--- src/rtl/axis_video_pattern_gen.sv ---
// axis_video_pattern_gen: AXI4-Stream RGB test-pattern frame source.
// Optional inter-frame gap: define VIDGEN_INTERFRAME_GAP_EN.
module axis_video_pattern_gen #(
   parameter int H_ACTIVE   = 640,
   parameter int V_ACTIVE   = 480,
   parameter int DATA_WIDTH = 24
) (
   input  logic                  clk,
   input  logic                  reset_n,
   input  logic                  enable,
   input  logic [1:0]            mode,
   input  logic [DATA_WIDTH-1:0] solid_color,
`ifdef VIDGEN_INTERFRAME_GAP_EN
   input  logic [7:0]            frame_gap,
`endif
   output logic [DATA_WIDTH-1:0] m_axis_tdata,
   output logic                  m_axis_tvalid,
   input  logic                  m_axis_tready,
   output logic                  m_axis_tlast,
   output logic                  m_axis_tuser,
   output logic                  busy,
   output logic [15:0]           frame_cnt
);

   localparam logic [15:0] X_LAST   = 16'(H_ACTIVE - 1);
   localparam logic [15:0] Y_LAST   = 16'(V_ACTIVE - 1);
   localparam logic [15:0] BAR_LAST = 16'(H_ACTIVE / 8 - 1);

`ifdef VIDGEN_INTERFRAME_GAP_EN
   typedef enum logic [1:0] {S_IDLE, S_ACTIVE, S_GAP} state_t;
`else
   typedef enum logic [1:0] {S_IDLE, S_ACTIVE} state_t;
`endif

   state_t                  state_q;
   logic [15:0]             x_q, y_q, x_d, y_d;
   logic [15:0]             sub_q, sub_d;
   logic [2:0]              bar_q, bar_d;
   logic [1:0]              mode_q;
   logic [DATA_WIDTH-1:0]   color_q;
   logic [DATA_WIDTH-1:0]   tdata_q;
   logic                    tvalid_q, tlast_q, tuser_q, busy_q;
   logic [15:0]             frame_cnt_q;
`ifdef VIDGEN_INTERFRAME_GAP_EN
   logic [7:0]              gap_q;
`endif

   logic                    xfer, last_x, last_y, eof;
   logic                    gap_take, gap_done, start;
   logic [DATA_WIDTH-1:0]   pix_nxt, pix_first;

   function automatic logic [23:0] bar_color(input logic [2:0] b);
      case (b)
         3'd0:    return 24'hFFFFFF;
         3'd1:    return 24'hFFFF00;
         3'd2:    return 24'h00FFFF;
         3'd3:    return 24'h00FF00;
         3'd4:    return 24'hFF00FF;
         3'd5:    return 24'hFF0000;
         3'd6:    return 24'h0000FF;
         default: return 24'h000000;
      endcase
   endfunction

   function automatic logic [23:0] pixel(
      input logic [1:0]  md,
      input logic [23:0] col,
      input logic [7:0]  x,
      input logic [7:0]  y,
      input logic [2:0]  b
   );
      logic [7:0] s;
      s = x + y;
      case (md)
         2'd0:    return col;
         2'd1:    return bar_color(b);
         2'd2:    return {x, y, s};
         default: return (x[3] ^ y[3]) ? 24'h000000 : 24'hFFFFFF;
      endcase
   endfunction

   assign xfer   = tvalid_q & m_axis_tready;
   assign last_x = (x_q == X_LAST);
   assign last_y = (y_q == Y_LAST);
   assign eof    = (state_q == S_ACTIVE) && xfer && last_x && last_y;

`ifdef VIDGEN_INTERFRAME_GAP_EN
   assign gap_take = (frame_gap != 8'd0);
   assign gap_done = (state_q == S_GAP) && (gap_q == 8'd1);
`else
   assign gap_take = 1'b0;
   assign gap_done = 1'b0;
`endif

   assign start = enable && ((state_q == S_IDLE) ||
                             (eof && !gap_take) || gap_done);

   // Position and colour-bar counters for the pixel after the current one
   always_comb begin
      x_d   = x_q + 16'd1;
      y_d   = y_q;
      sub_d = sub_q + 16'd1;
      bar_d = bar_q;
      if (last_x) begin
         x_d   = 16'd0;
         y_d   = last_y ? 16'd0 : y_q + 16'd1;
         sub_d = 16'd0;
         bar_d = 3'd0;
      end else if (sub_q == BAR_LAST) begin
         sub_d = 16'd0;
         if (bar_q != 3'd7) bar_d = bar_q + 3'd1;
      end
   end

   assign pix_nxt   = pixel(mode_q, color_q, x_d[7:0], y_d[7:0], bar_d);
   assign pix_first = pixel(mode, solid_color, 8'd0, 8'd0, 3'd0);

   // Frame FSM with registered stream outputs
   always_ff @(posedge clk or negedge reset_n) begin
      if (!reset_n) begin
         state_q     <= S_IDLE;
         x_q         <= '0;
         y_q         <= '0;
         sub_q       <= '0;
         bar_q       <= '0;
         mode_q      <= '0;
         color_q     <= '0;
         tdata_q     <= '0;
         tvalid_q    <= 1'b0;
         tlast_q     <= 1'b0;
         tuser_q     <= 1'b0;
         busy_q      <= 1'b0;
         frame_cnt_q <= '0;
`ifdef VIDGEN_INTERFRAME_GAP_EN
         gap_q       <= '0;
`endif
      end else begin
         if (eof) frame_cnt_q <= frame_cnt_q + 16'd1;
         if (start) begin
            state_q  <= S_ACTIVE;
            x_q      <= '0;
            y_q      <= '0;
            sub_q    <= '0;
            bar_q    <= '0;
            mode_q   <= mode;
            color_q  <= solid_color;
            tdata_q  <= pix_first;
            tvalid_q <= 1'b1;
            tlast_q  <= 1'b0;
            tuser_q  <= 1'b1;
            busy_q   <= 1'b1;
         end else begin
            unique case (state_q)
               S_IDLE: begin
               end
               S_ACTIVE: begin
                  if (xfer) begin
                     if (last_x && last_y) begin
                        tvalid_q <= 1'b0;
                        tlast_q  <= 1'b0;
                        tuser_q  <= 1'b0;
`ifdef VIDGEN_INTERFRAME_GAP_EN
                        if (gap_take) begin
                           state_q <= S_GAP;
                           gap_q   <= frame_gap;
                        end else
`endif
                        begin
                           state_q <= S_IDLE;
                           busy_q  <= 1'b0;
                        end
                     end else begin
                        x_q     <= x_d;
                        y_q     <= y_d;
                        sub_q   <= sub_d;
                        bar_q   <= bar_d;
                        tdata_q <= pix_nxt;
                        tlast_q <= (x_d == X_LAST);
                        tuser_q <= 1'b0;
                     end
                  end
               end
`ifdef VIDGEN_INTERFRAME_GAP_EN
               S_GAP: begin
                  if (gap_done) begin
                     state_q <= S_IDLE;
                     busy_q  <= 1'b0;
                  end else begin
                     gap_q <= gap_q - 8'd1;
                  end
               end
`endif
               default: state_q <= S_IDLE;
            endcase
         end
      end
   end

   assign m_axis_tdata  = tdata_q;
   assign m_axis_tvalid = tvalid_q;
   assign m_axis_tlast  = tlast_q;
   assign m_axis_tuser  = tuser_q;
   assign busy          = busy_q;
   assign frame_cnt     = frame_cnt_q;

endmodule

--- config.mk ---
export PLATFORM = asap7
export DESIGN_NAME = axis_video_pattern_gen
export DESIGN_NICKNAME = d
export VERILOG_FILES = /design/src/rtl/axis_video_pattern_gen.sv
export SDC_FILE = /design/constraint.sdc
export NUM_CORES = 1
export LEC_CHECK = 0
export ABC_AREA = 0
export BUFFER_PORTS_ARGS = -buffer_cell BUFx2_ASAP7_75t_R
export CAP_MARGIN = 20
export CORE_MARGIN = 1
export CORE_UTILIZATION = 54
export CORNER = WC
export CTS_CLUSTER_DIAMETER = 20
export DETAILED_ROUTE_END_ITERATION = 8
export GPL_TIMING_DRIVEN = 0
export PLACE_DENSITY = 0.78
export SYNTH_ARGS = -nofsm -noshare
export SYNTH_HDL_FRONTEND = slang
export SYNTH_SLANG_ARGS = --single-unit
export TNS_END_PERCENT = 30
--- constraint.sdc ---
# times in ps, capacitances in fF
create_clock -name clk -period 670 [get_ports clk]
set_clock_uncertainty 15 [all_clocks]
set_input_delay 33.5 -clock clk [delete_from_list [all_inputs] [get_ports clk]]
set_output_delay 33.5 -clock clk [all_outputs]
set_load 0.5 [all_outputs]
---- Word-level counts from Yosys, hierarchy flattened ----
Cells that the tools add are included.
storage, ports and cells
  bits in registers ....................... 122
  input bits .............................. 30
  word-level logic and storage cells ...... 106
cells by class
  add/sub/neg operators ................... 6
  equality and inequality tests ........... 19
  multiplexer cells ....................... 47
  reduce and logical (&&, ||, !) cells .... 19
  bitwise logic cells ..................... 2
operators with widths
  cell                   count
  $mux 16                17
  $pmux 24 s7            1
  $mux 24                5
  $pmux 24 s3            1
  $add 16x1->16 const B  4
  $pmux 24 s2            1
  $eq 16x10->1 const B   2
  $mux 3                 7
  $eq 16x7->1 const B    1
  $eq 16x9->1 const B    1
  $mux 1                 11
  $eq 3x3->1 const B     3
  $reduce_and 3->1       3
  $add 8x8->8            1
  $reduce_bool 2->1      4
  $eq 3x2->1 const B     2
  $logic_not 2->1        3
  $mux 2                 3
  $ne 3x3->1 const B     2
  $logic_and 1x1->1      5
  $eq 2x1->1 const B     2
  $eq 2x2->1 const B     2
  $ne 2x2->1 const B     2
  $pmux 2 s2             1
  9 further kinds        9

---- Longest topological paths before layout ----
Gate-level depths: netlist of the first run.
  depth in word-level cells ............... 11
  depth in mapped cells ................... 16

---- Worst setup path before layout of the first run ----
No wires, ideal clock.
  kind .................................... register to register
  from .................................... register x_q[1]
  to ...................................... register tdata_q[4] (netlist: m_axis_tdata[4])
  cell stages (with the launch flop) ...... 17
  buffers on the path ..................... 3
  arrival ................................. 688.4 ps
  path slack .............................. -67.5 ps
  period minus slack after synthesis ...... 737.5 ps
  cell sequence ........................... DFFASRHQNx1 > BUFx4f > OR5x1 > BUFx3 > NOR2x2 > NAND2x2 > OA21x2 > OR2x2 > BUFx2 > FAx1 > INVx1 > AO31x2 > AO21x1 > XOR2x2 > AO221x1 > AND2x2 > OA22x2
on the way
  longest elaborated chain between the ends .. 9
  elaborated cells between the ends (all ways) .. 30
  those cells by class .................... add/sub: 2; eq/ne: 8; mux: 10; bitwise: 1; reduce/logical: 9
ends and longest elaborated chain
  item                                                   RTL line  source
  from (decl)                                            36        logic [15:0] x_q, y_q, x_d, y_d;
  from (signal assigned)                                 122       x_q <= '0;
  from (signal assigned)                                 141       x_q <= '0;
  from (signal assigned)                                 173       x_q <= x_d;
  branches (longest 9 deep; another with $add 16x1->16)  -
  to (signal assigned)                                   147       tdata_q <= pix_first;
  to (signal assigned)                                   177       tdata_q <= pix_nxt;
  to (decl)                                              41        logic [DATA_WIDTH-1:0] tdata_q;
Parallel ways; which one is timed is not known. The select of a mux whose other input is x is not followed.
A chain may end at the register's enable or synchronous reset.

---- Final worst setup path of the first run ----
  from .................................... register x_q[3]
  to ...................................... register tdata_q[3] (netlist: m_axis_tdata[3])
The elaborated chain is that of the path after synthesis.

==> results of run 1 <==
cells by family (layout without fill, tap and decap cells):
kind of cell	Yosys count	count (layout)	synth area share, %
AND/OR/NAND/NOR	222	222	20.0
adder cells (fa/ha/maj)	3	3	0.443
AO/OA/AOI/OAI	221	221	23.3
other	1	120	0.0415
XOR/XNOR	41	41	6.27
buffers and inverters	127	347	6.74
flip-flops	120	120	43.2
where the power goes:
group,internal (mW),switching [mW],total [mW],leakage [nW]
sequential,0.148,0.0128,0.161,277
combinational,0.0704,0.0625,0.134,1150
clock,0.104,0.0764,0.181,99.8
total,0.323,0.152,0.476,1530
sequential cells by signal, summed over array words and instances, names as in the netlist:
name / count
bar_q: 3
busy: 1
color_q: 24
frame_cnt: 16
m_axis_tdata: 24
m_axis_tlast: 1
m_axis_tuser: 1
mode_q: 2
sub_q: 16
x_q: 16
y_q: 16
cell type report:
cell class	count	share of cell area, %
inverter	76	2.49
timing repair buffer	193	11.1
tap	102	2.22
buffer	46	2.70
multi-input combinational	487	39.6
clock buffer	20	2.97
sequential	120	34.0
clock inverter	12	0.969
tie	120	3.92
layer usage:
layer	global-route usage (%)	wire length, um	share of wire [%]
M7	0	0	0
M6	0	0	0
M5	3.05	67	2.7
M4	2.46	260	11
M3	24.7	1290	52
M2	26.7	846	34
tightest hold or removal path, stage by stage:
cell    delay [ps]
BUFx2           23
BUFx2           26
BUFx2           27
BUFx2           27
AO21x1          30
Yosys cell counts:
master | instances | area [um^2]
AND2x2 | 35 | 3.06
AND3x1 | 30 | 2.62
AND4x1 | 10 | 1.02
AND5x1 | 3 | 0.350
AND5x2 | 1 | 0.292
AO21x1 | 81 | 7.09
AO221x1 | 17 | 2.48
AO222x2 | 1 | 0.175
AO22x1 | 1 | 0.131
AO31x2 | 3 | 0.700
AO32x1 | 8 | 0.933
AOI211x1 | 1 | 0.175
AOI21x1 | 11 | 1.28
AOI221x1 | 3 | 0.612
BUFx2 | 49 | 3.57
BUFx3 | 1 | 0.0875
BUFx4f | 1 | 0.117
DFFASRHQNx1 | 120 | 45.5
FAx1 | 1 | 0.204
INVx1 | 76 | 3.32
MAJx2 | 2 | 0.262
NAND2x1 | 30 | 2.62
NAND2x2 | 1 | 0.146
NAND3x1 | 7 | 1.12
NOR2x1 | 33 | 2.89
NOR2x2 | 1 | 0.146
NOR3x1 | 4 | 0.642
OA211x2 | 8 | 0.933
OA21x2 | 40 | 4.08
OA22x2 | 4 | 0.583
OA31x2 | 1 | 0.219
OAI21x1 | 32 | 3.73
OAI22x1 | 10 | 1.46
OR2x2 | 23 | 2.01
OR2x6 | 1 | 0.175
OR3x1 | 33 | 2.89
OR4x1 | 7 | 0.714
OR5x1 | 3 | 0.350
TIEHIx1 | 1 | 0.0437
XNOR2x1 | 2 | 0.350
XNOR2x2 | 27 | 4.33
XOR2x2 | 12 | 1.92
timing repair:
item | in CTS | in global routing
setup buffers | 25 | 9
endpoints found under the setup margin | 66 | 66
endpoints found under the hold margin | 172 | 1
pin swaps | 18 | 14
gates cloned | 0 | 0
hold buffers | 84 | 1
resized for setup | 12 | 8
worst paths after layout:
path                                 from  cells past startpoint  slack (ps)          endpoint
min in group asynchronous         reset_n                      6          17           x_q[12]
max reg2reg                        x_q[3]                     12         -18   m_axis_tdata[3]
min                        solid_color[0]                      5           3        color_q[0]
max                                x_q[3]                     12         -18   m_axis_tdata[3]
max in group asynchronous         reset_n                      6         448  m_axis_tdata[19]
min reg2reg                  m_axis_tuser                      1          69      m_axis_tuser
metrics by stage:
stage / setup TNS, ps / instances / util, % / worst slack, ps
floorplan: -209 / 854 / - / -53.0
global placement: -1940 / 1029 / 62.0 / -94.5
detailed placement: -2305 / 1031 / 62.4 / -98.7
CTS: -385 / 1169 / 69.4 / -29.3
global route: -346 / 1176 / 69.8 / -30.8
finish: -122 / 1176 / 69.8 / -18.0
placed cells by master (no fill, tap or decap), types with 11 or more instances in the layout:
cell type    instances
AOI21x1             11
XNOR2x2             27
BUFx10              19
AND3x1              29
XOR2x2              12
BUFx2              224
OA21x2              40
AO21x1              81
NAND2x1             29
NOR2x1              33
OAI21x1             32
AND2x2              35
OR3x1               32
OR2x2               23
DFFASRHQNx1        120
INVx1               75
AO221x1             17
TIEHIx1            120
==> impl_metrics.yaml, run 1 <==
run_status:
  status: "complete, but fails checks"
  violations: "negative setup slack"
cells_and_area:
  stdcell_area_um2: 134
  layout.nets: 1092
  multi_input_area_um2: 53.0
  drive_gt1_share_pct: 40.7
  n_fill_cell: 978
  diodes: 0
  syn_to_final_growth_pct: 27.1
  regArea_um2: 45.5
timing:
  finalCriticalPeriod_ps: 688
  drv_slew: 0
  fmax_mhz: 1450
  hold_ws_ps: 3.50
  rsz0062_at_grt: "yes"
  slew_headroom_pct: 26.6
  fin_crit_sh_pct: 103
  finalWorstSetupSlack_ps: -18.0
  tightest_slew_ps: 235
  setup_viol: 15
  hold_viol: 0
routing:
  drc: 0
  drt_iter0_drc: 229
  drtPass1Iterations: 4
  via_count: 8423
  vias_per_cell: 7.16
  wl_per_cell_um: 2.09
  postRouteAntennaNets: 0
  wl_um: 2460
power_and_ir_drop:
  power_mw: 0.476
  power_leakage_nw: 1530
  p_per_area_nw_per_um2: 3560
  vdd_drop_max_uv: 1560
worst_setup_path:
  path_delay_family: "simple AND/OR/NAND/NOR gates"
  crit_chain: "OR5x1 > BUFx6f > NOR2x2 > BUFx3 > AO31x2 > AND2x2 > XNOR2x2 > XNOR2x2 > AOI211x1 > OR3x1 > OA211x2 > BUFx2"
  end_kind: "register"
  cp_common_cell: "XNOR2x2"
  cp_max_fo: 6
  worstPathRequired_ps: 769
  crit_arrival_ps: 787
  cpPeakStageDelay_ps: 102
  crit_slowest_cell: "DFFASRHQNx1"
  path_buf_inv: 3
  startpoint_type: "register"
  critPathKind: "reg2reg"
global_route:
  track_usage_pct: 11.7
  grt_pass1_wl_um: 3850
  grt_max_degree: 48
  grt_pass1_vias: 7630
  globalRouteOverflowTotal: 0
clocking:
  clk_latency_ps: 125
  h-tree-depth: 4
  cts.clk_slew.worst_paths_ps: 23
  clock_path_buffers: 2
  cts_sinks: 120
  cts-buffers-inserted: 17
  cts-root-buf: "BUFx4"
  cts_tree: "done"
synthesis:
  yosysWarnings: 1
  syn_inst: 735
  avgSynthCellArea_um2: 0.143
  ys_seq_area_share_pct: 43.2
  ys_ff_latch: 120
  synth.distinct_cells: 42
  mappedNetlistArea_um2: 105
job:
  max_cap_viol_count: 0
floorplan:
  core_area_um2: 192
  rows: 51
  start_util_pct: 54.9
  die_w_um: 16.0
  die_h_um: 16.0
  die_area_um2: 255
  ioPinCount: 74
worst_hold_path:
  hold_class: "in2reg"
placement:
  gp_congestion: 0.608
  dpl_cell_area_um2: 120
  port_buffers: 73
  dp_hpwl_um: 1740
Note: power is estimated with default switching activity, not from simulation.
==> inputs of run 2 (changes only) <==
--- a/config.mk
+++ b/config.mk
@@ -5,16 +5,17 @@
 export SDC_FILE = /design/constraint.sdc
 export NUM_CORES = 1
 export LEC_CHECK = 0
-export ABC_AREA = 0
+export ABC_AREA = 1
 export BUFFER_PORTS_ARGS = -buffer_cell BUFx2_ASAP7_75t_R
 export CAP_MARGIN = 20
+export CORE_ASPECT_RATIO = 0.5
 export CORE_MARGIN = 1
-export CORE_UTILIZATION = 54
+export CORE_UTILIZATION = 55
 export CORNER = WC
 export CTS_CLUSTER_DIAMETER = 20
 export DETAILED_ROUTE_END_ITERATION = 8
 export GPL_TIMING_DRIVEN = 0
-export PLACE_DENSITY = 0.78
+export PLACE_DENSITY = 0.79
 export SYNTH_ARGS = -nofsm -noshare
 export SYNTH_HDL_FRONTEND = slang
 export SYNTH_SLANG_ARGS = --single-unit
==> run 2 against run 1 <==
  * The run now ends clean
  * Clock power grew 6%
  * Core utilization shrank 0.71 points
  * Synthesized cell count increased by 15%
  * Power rose by 14%
  * Die area up 5.8%
  * Sequential power grew 17%
  * Combinational power rose by 22%
  * First-iteration DRC count is 13% lower
  * Fmax up 6.0%
  * Largest cell class unchanged
  * Largest power group unchanged
==> impl_metrics.yaml, run 2 <==
synthesis:
  ys.flop_type: "DFFASRHQNx1"
  synth_top_cell_by_area: "DFFASRHQNx1"
  synthSimpleGateAreaFrac_pct: 23.2
  yosysMostFrequentCell: "INVx1"
  synth_compound_area_share_pct: 22.6
  yosysTopAreaCellShare_pct: 40.4
  synth.distinct_cells: 42
  synth_common_cells: "INVx1 (134), DFFASRHQNx1 (120), NAND2x1 (77)"
  synth-xor-area-share_pct: 4.55
  async_reset_ff_share_pct: 100
  syn_inst: 843
  synth_comb_area_leader: "simple AND/OR/NAND/NOR gates"
  ys_seq_area_share_pct: 40.4
  avgSynthCellArea_um2: 0.134
  mappedNetlistArea_um2: 113
  ys_ff_latch: 120
  synthTopCellsByArea: "DFFASRHQNx1 (40%), NAND2x1 (6.0%), NOR2x1 (5.4%)"
  yosysWarnings: 1
  synth_fa_ha_area_share_pct: 0.181
worst_setup_path:
  worstPathRequired_ps: 743
  cp_max_fo: 10
  timing.rr.start: "y_q[3]"
  r2r_cells: 13
  worstSetupStartpoint: "y_q[3]"
  end_kind: "register"
  endpoint: "m_axis_tdata[16]"
  reg2reg_to: "m_axis_tdata[16]"
  ff2ff_setup_slack_ps: 21
  critPathKind: "reg2reg"
  crit_arrival_ps: 722
  startpoint_type: "register"
timing:
  finalCriticalPeriod_ps: 649
  drv_slew: 0
  hold_viol: 0
  fmax_mhz: 1540
  setup_viol: 0
  finalWorstSetupSlack_ps: 21.2
  tightest_slew_ps: 214
  hold_ws_ps: 4.86
  slew_headroom_pct: 33.2
  fin_crit_sh_pct: 96.8
  rsz0062_at_grt: "no"
routing:
  via_count: 8771
  drc: 0
  vias_per_cell: 7.04
  wl_um: 2530
  drtPass1Iterations: 4
  postRouteAntennaNets: 0
  wl_per_cell_um: 2.03
  drt_iter0_drc: 199
clocking:
  clock_path_buffers: 2
  cts-root-buf: "BUFx4"
  clk_latency_ps: 126
  cts-buffers-inserted: 17
  cts_tree: "done"
  cts.clk_slew.worst_paths_ps: 22
  cts_sinks: 120
  h-tree-depth: 4
placement:
  port_buffers: 73
  dp_hpwl_um: 1800
  place_inst: 1111
  gp_congestion: 0.626
  place_ws_ps: -27.7
run_status:
  status: "complete, no violations"
cells_and_area:
  drive_gt1_share_pct: 32.5
  final_cell_mix: "BUFx2 (214), INVx1 (133), DFFASRHQNx1 (120), TIEHIx1 (120), NAND2x1 (77)"
  syn_to_final_growth_pct: 23.6
  layout.nets: 1189
  fin_cells: 1245
  diodes: 0
  final_common_cell: "BUFx2"
worst_hold_path:
  worstHoldStart: "solid_color[6]"
  hold_class: "in2reg"
power_and_ir_drop:
  p_per_area_nw_per_um2: 3890
  power_leakage_nw: 1500
  vdd_drop_max_uv: 2150
floorplan:
  rows: 37
  core_area_um2: 202
  die_area_um2: 270
  die_w_um: 22.2
  start_util_pct: 55.9
  die_h_um: 12.1
  ioPinCount: 74
global_route:
  globalRouteOverflowTotal: 0
  grt_max_degree: 51
  grt_pass1_wl_um: 4040
  grt_pass1_vias: 8063
  track_usage_pct: 11.6
job:
  max_cap_viol_count: 0
==> run 2: cell types whose count changed after synthesis, sizes merged, moves of 22 or more <==
cell | previous run | this run
OA21 | 40 | 18
OR3 | 33 | 8
OR2 | 24 | 2
XNOR2 | 29 | 3
AOI22 | 0 | 24
NOR2 | 34 | 77
NAND2 | 31 | 82
INV | 76 | 142
==> run 2: metal layers <==
metal | share of wire [%] | wire, um | global-route usage (%)
M4 | 12 | 315 | 3.48
M3 | 49 | 1250 | 23.4
M6 | 0.040 | 1 | 0
M2 | 36 | 898 | 27.1
M7 | 0 | 0 | 0
M5 | 2.5 | 63 | 2.91
==> run 2: report_power, final <==
part / switching (mW) / internal [mW]
clock: 0.0681 / 0.124
combinational: 0.0845 / 0.0777
sequential: 0.0214 / 0.166
total: 0.174 / 0.367
==> run 2: how the worst min path moves through the flow <==
stage,to,depth (start not counted)
floorplan,bar_q[0],0
global placement,color_q[6],2
detailed placement,m_axis_tdata[16],1
CTS,color_q[6],5
global route,color_q[4],5
finish,color_q[6],5
==> run 2: final cells by class <==
class	instances	area (um^2)
Sequential cell	120	45.5
Tie cell	120	5.25
Tap cell	74	2.16
Inverter	142	6.40
Clock buffer	28	5.13
Timing Repair Buffer	177	13.7
Fill cell	1032	62.4
Clock inverter	4	0.292
Buffer	48	3.89
Multi-Input combinational cell	532	57.1
==> run 2: critical path, cell delays in order, from the launching register on <==
cell and delay (ps):
DFFASRHQNx1 108, NOR2x2 40, NAND2x2 34, NOR2x2 28
NAND2x2 25, NOR2x2 28, NAND2x2 36, OA21x2 44
BUFx6f 33, INVx2 26, BUFx3 47, BUFx3 52
BUFx4f 54, AOI22x1 27
==> run 2: per-stage QoR <==
stage | instance area, um^2 | total power, mW | util (%) | TNS, ps
3_5_place_dp | 126 | 0.343 | 62.6 | -518
2_1_floorplan | 118 | 0.309 | - | 0
6_report | 139 | 0.543 | 69.1 | 0
5_1_grt | 139 | 0.560 | 69.1 | 0
4_1_cts | 138 | 0.542 | 68.6 | 0
3_3_place_gp | 125 | 0.339 | 62.2 | -266
==> run 2: cells by family after synthesis <==
kind of cell,after synthesis
flops,120
simple gates,277
buf+inv,190
compound gates,222
fa+ha+maj,1
xor+xnor,32
other cells,1
==> run 2: timing repair <==
item                                   CTS  global route
setup buffers                            9            11
pin swaps                                2             4
setup endpoints to repair               34            36
endpoints found under the hold margin  174             1
hold buffers                            81             1
resized for setup                        2             4
==> inputs of run 3 (changes only) <==
--- a/config.mk
+++ b/config.mk
@@ -5,17 +5,16 @@
 export SDC_FILE = /design/constraint.sdc
 export NUM_CORES = 1
 export LEC_CHECK = 0
-export ABC_AREA = 1
 export BUFFER_PORTS_ARGS = -buffer_cell BUFx2_ASAP7_75t_R
 export CAP_MARGIN = 20
 export CORE_ASPECT_RATIO = 0.5
 export CORE_MARGIN = 1
-export CORE_UTILIZATION = 55
+export CORE_UTILIZATION = 54
 export CORNER = WC
 export CTS_CLUSTER_DIAMETER = 20
 export DETAILED_ROUTE_END_ITERATION = 8
 export GPL_TIMING_DRIVEN = 0
-export PLACE_DENSITY = 0.79
+export PLACE_DENSITY = 0.78
 export SYNTH_ARGS = -nofsm -noshare
 export SYNTH_HDL_FRONTEND = slang
 export SYNTH_SLANG_ARGS = --single-unit
==> run 3 against run 2 <==
  * The flow now finishes with violations (negative setup slack)
  * First-iteration DRC count rose by 7.5%
  * Largest cell class unchanged
  * Flip-flop and latch count did not move
  * Core utilization rose by 0.83 points
  * Combinational power fell by 17%
  * Worst setup slack got worse by 28 ps
  * Via count fell by 2.9%
  * Clock power barely moved
  * Non-clock buffer count rose by 24
  * Fmax fell by 4.1%
  * Global-route usage rose by 0.54 points
  * Worst hold slack got worse by 1.7 ps
==> impl_metrics.yaml, run 3 (synthesized netlist as in run 1, its figures left out) <==
floorplan:
  die_area_um2: 258
  rows: 36
  core_area_um2: 192
  ioPinCount: 74
  die_h_um: 11.9
  start_util_pct: 55.0
  die_w_um: 21.8
worst_hold_path:
  worstHoldStart: "solid_color[8]"
  hold_class: "in2reg"
  holdPathEnd: "color_q[8]"
  hold_depth: 5
placement:
  place_inst: 1001
  gp_congestion: 0.587
  dp_hpwl_um: 1780
  port_buffers: 73
cells_and_area:
  fin_cells: 1153
  diodes: 0
  post-route-util_pct: 69.9
  syn_to_final_growth_pct: 27.1
  final_common_cell: "BUFx2"
  n_fill_cell: 924
  drive_gt1_share_pct: 41.1
  layout.nets: 1102
  final_cell_mix: "BUFx2 (231), DFFASRHQNx1 (120), TIEHIx1 (120), AO21x1 (81), INVx1 (75)"
  multi_input_area_um2: 53.2
  regArea_um2: 45.5
clocking:
  cts-buffers-inserted: 17
  clk_latency_ps: 126
  cts-root-buf: "BUFx4"
  cts_sinks: 120
  h-tree-depth: 4
  cts_tree: "done"
  clock_path_buffers: 2
  cts.clk_slew.worst_paths_ps: 23
worst_setup_path:
  timing.rr.start: "x_q[5]"
  critPathKind: "reg2reg"
  worstSetupStartpoint: "x_q[5]"
  startpoint_type: "register"
  worstPathRequired_ps: 747
  end_kind: "register"
  cp_max_fo: 6
  crit_arrival_ps: 754
  r2r_cells: 11
  reg2reg_to: "sub_q[15]"
  ff2ff_setup_slack_ps: -7
timing:
  fmax_mhz: 1480
  fin_setup_tns_ps: -16.0
  finalCriticalPeriod_ps: 677
  hold_ws_ps: 3.12
  tightest_slew_ps: 122
  setup_viol: 4
  finalWorstSetupSlack_ps: -6.60
  drv_slew: 0
  hold_viol: 0
  slew_headroom_pct: 61.8
  rsz0062_at_grt: "yes"
  fin_crit_sh_pct: 101
global_route:
  grt_pass1_vias: 7755
  grt_pass1_wl_um: 3950
  track_usage_pct: 12.2
  grt_max_degree: 47
  globalRouteOverflowTotal: 0
routing:
  postRouteAntennaNets: 0
  via_count: 8519
  drt_iter0_drc: 214
  wl_um: 2540
  vias_per_cell: 7.39
  drc: 0
  wl_per_cell_um: 2.20
  drtPass1Iterations: 4
job:
  max_cap_viol_count: 0
power_and_ir_drop:
  power_frac_seq_pct: 33.2
  clkPwrFrac_pct: 38.9
  p_int_mw: 0.339
  p_per_area_nw_per_um2: 3630
  pwr-share-comb_pct: 27.9
  vdd_drop_max_uv: 1600
  power_switching_mw: 0.145
  switching_share_pct: 29.9
  power_leakage_nw: 1560
run_status:
  status: "complete, but fails checks"
  violations: "negative setup slack"
run 3: cell count changes in the layout (fill, tap and decap cells not counted), moves of 20 or more:
cell | before | now
INVx1 | 133 | 75
OR3x1 | 8 | 32
AOI22x1 | 24 | 0
NAND2x1 | 77 | 29
NOR2x1 | 68 | 33
OR2x2 | 2 | 22
XNOR2x2 | 3 | 27
OA21x2 | 18 | 40
run 3: worst max path at each step:
stage / endpoint / depth (start not counted)
after global placement: m_axis_tdata[4] / 15
after detailed placement: m_axis_tdata[4] / 15
after CTS: m_axis_tdata[4] / 15
final: sub_q[15] / 11
after floorplan: m_axis_tdata[4] / 15
after global routing: frame_cnt[15] / 11
run 3: power groups by stage:
stage / clock [mW] / combinational [mW] / sequential (mW)
floorplan: 0 / 0.0975 / 0.164
global placement: 0 / 0.120 / 0.166
detailed placement: 0 / 0.123 / 0.166
CTS: 0.189 / 0.134 / 0.161
global route: 0.195 / 0.142 / 0.163
finish: 0.189 / 0.135 / 0.161
run 3: cell type report:
class                           count  area share (%)
Buffer                             45            2.69
Clock buffer                       25            3.67
Clock inverter                      4           0.250
Inverter                           76            2.49
Multi-Input combinational cell    487            39.7
Sequential cell                   120            34.0
Tap cell                           72            1.57
Tie cell                          120            3.92
Timing Repair Buffer              204            11.7
run 3: routing by layer:
metal	vias up	track usage, %	wire (um)
M5	0	3.20	77
M7	-	0	0
M6	0	0	0
M3	710	24.4	1230
M4	100	3.51	363
M1	3070	-	-
M2	4639	28.4	867
run 3: worst max-delay path, cell delays in order (launching register included):
cell and delay [ps]:
DFFASRHQNx1 104, OR2x2 59, NOR2x2 31, BUFx3 34, BUFx2 28, AND4x2 30, OA21x2 49, OR3x1 66
OR3x2 74, OR4x1 70, XOR2x2 54, AND2x2 28
run 3: repair_timing:
action	CTS	global route
pin swaps	22	12
setup buffers	28	17
endpoints found under the setup margin	65	47
hold buffers	82	2
endpoints found under the hold margin	126	2
run 3: metrics by stage:
stage / power (mW) / cell area (um^2) / setup slack [ps]
2_1_floorplan: 0.261 / 111 / -53.0
4_1_cts: 0.485 / 133 / -30.4
3_3_place_gp: 0.286 / 118 / -93.4
6_report: 0.486 / 134 / -6.60
5_1_grt: 0.500 / 134 / -23.9
3_5_place_dp: 0.288 / 119 / -98.5
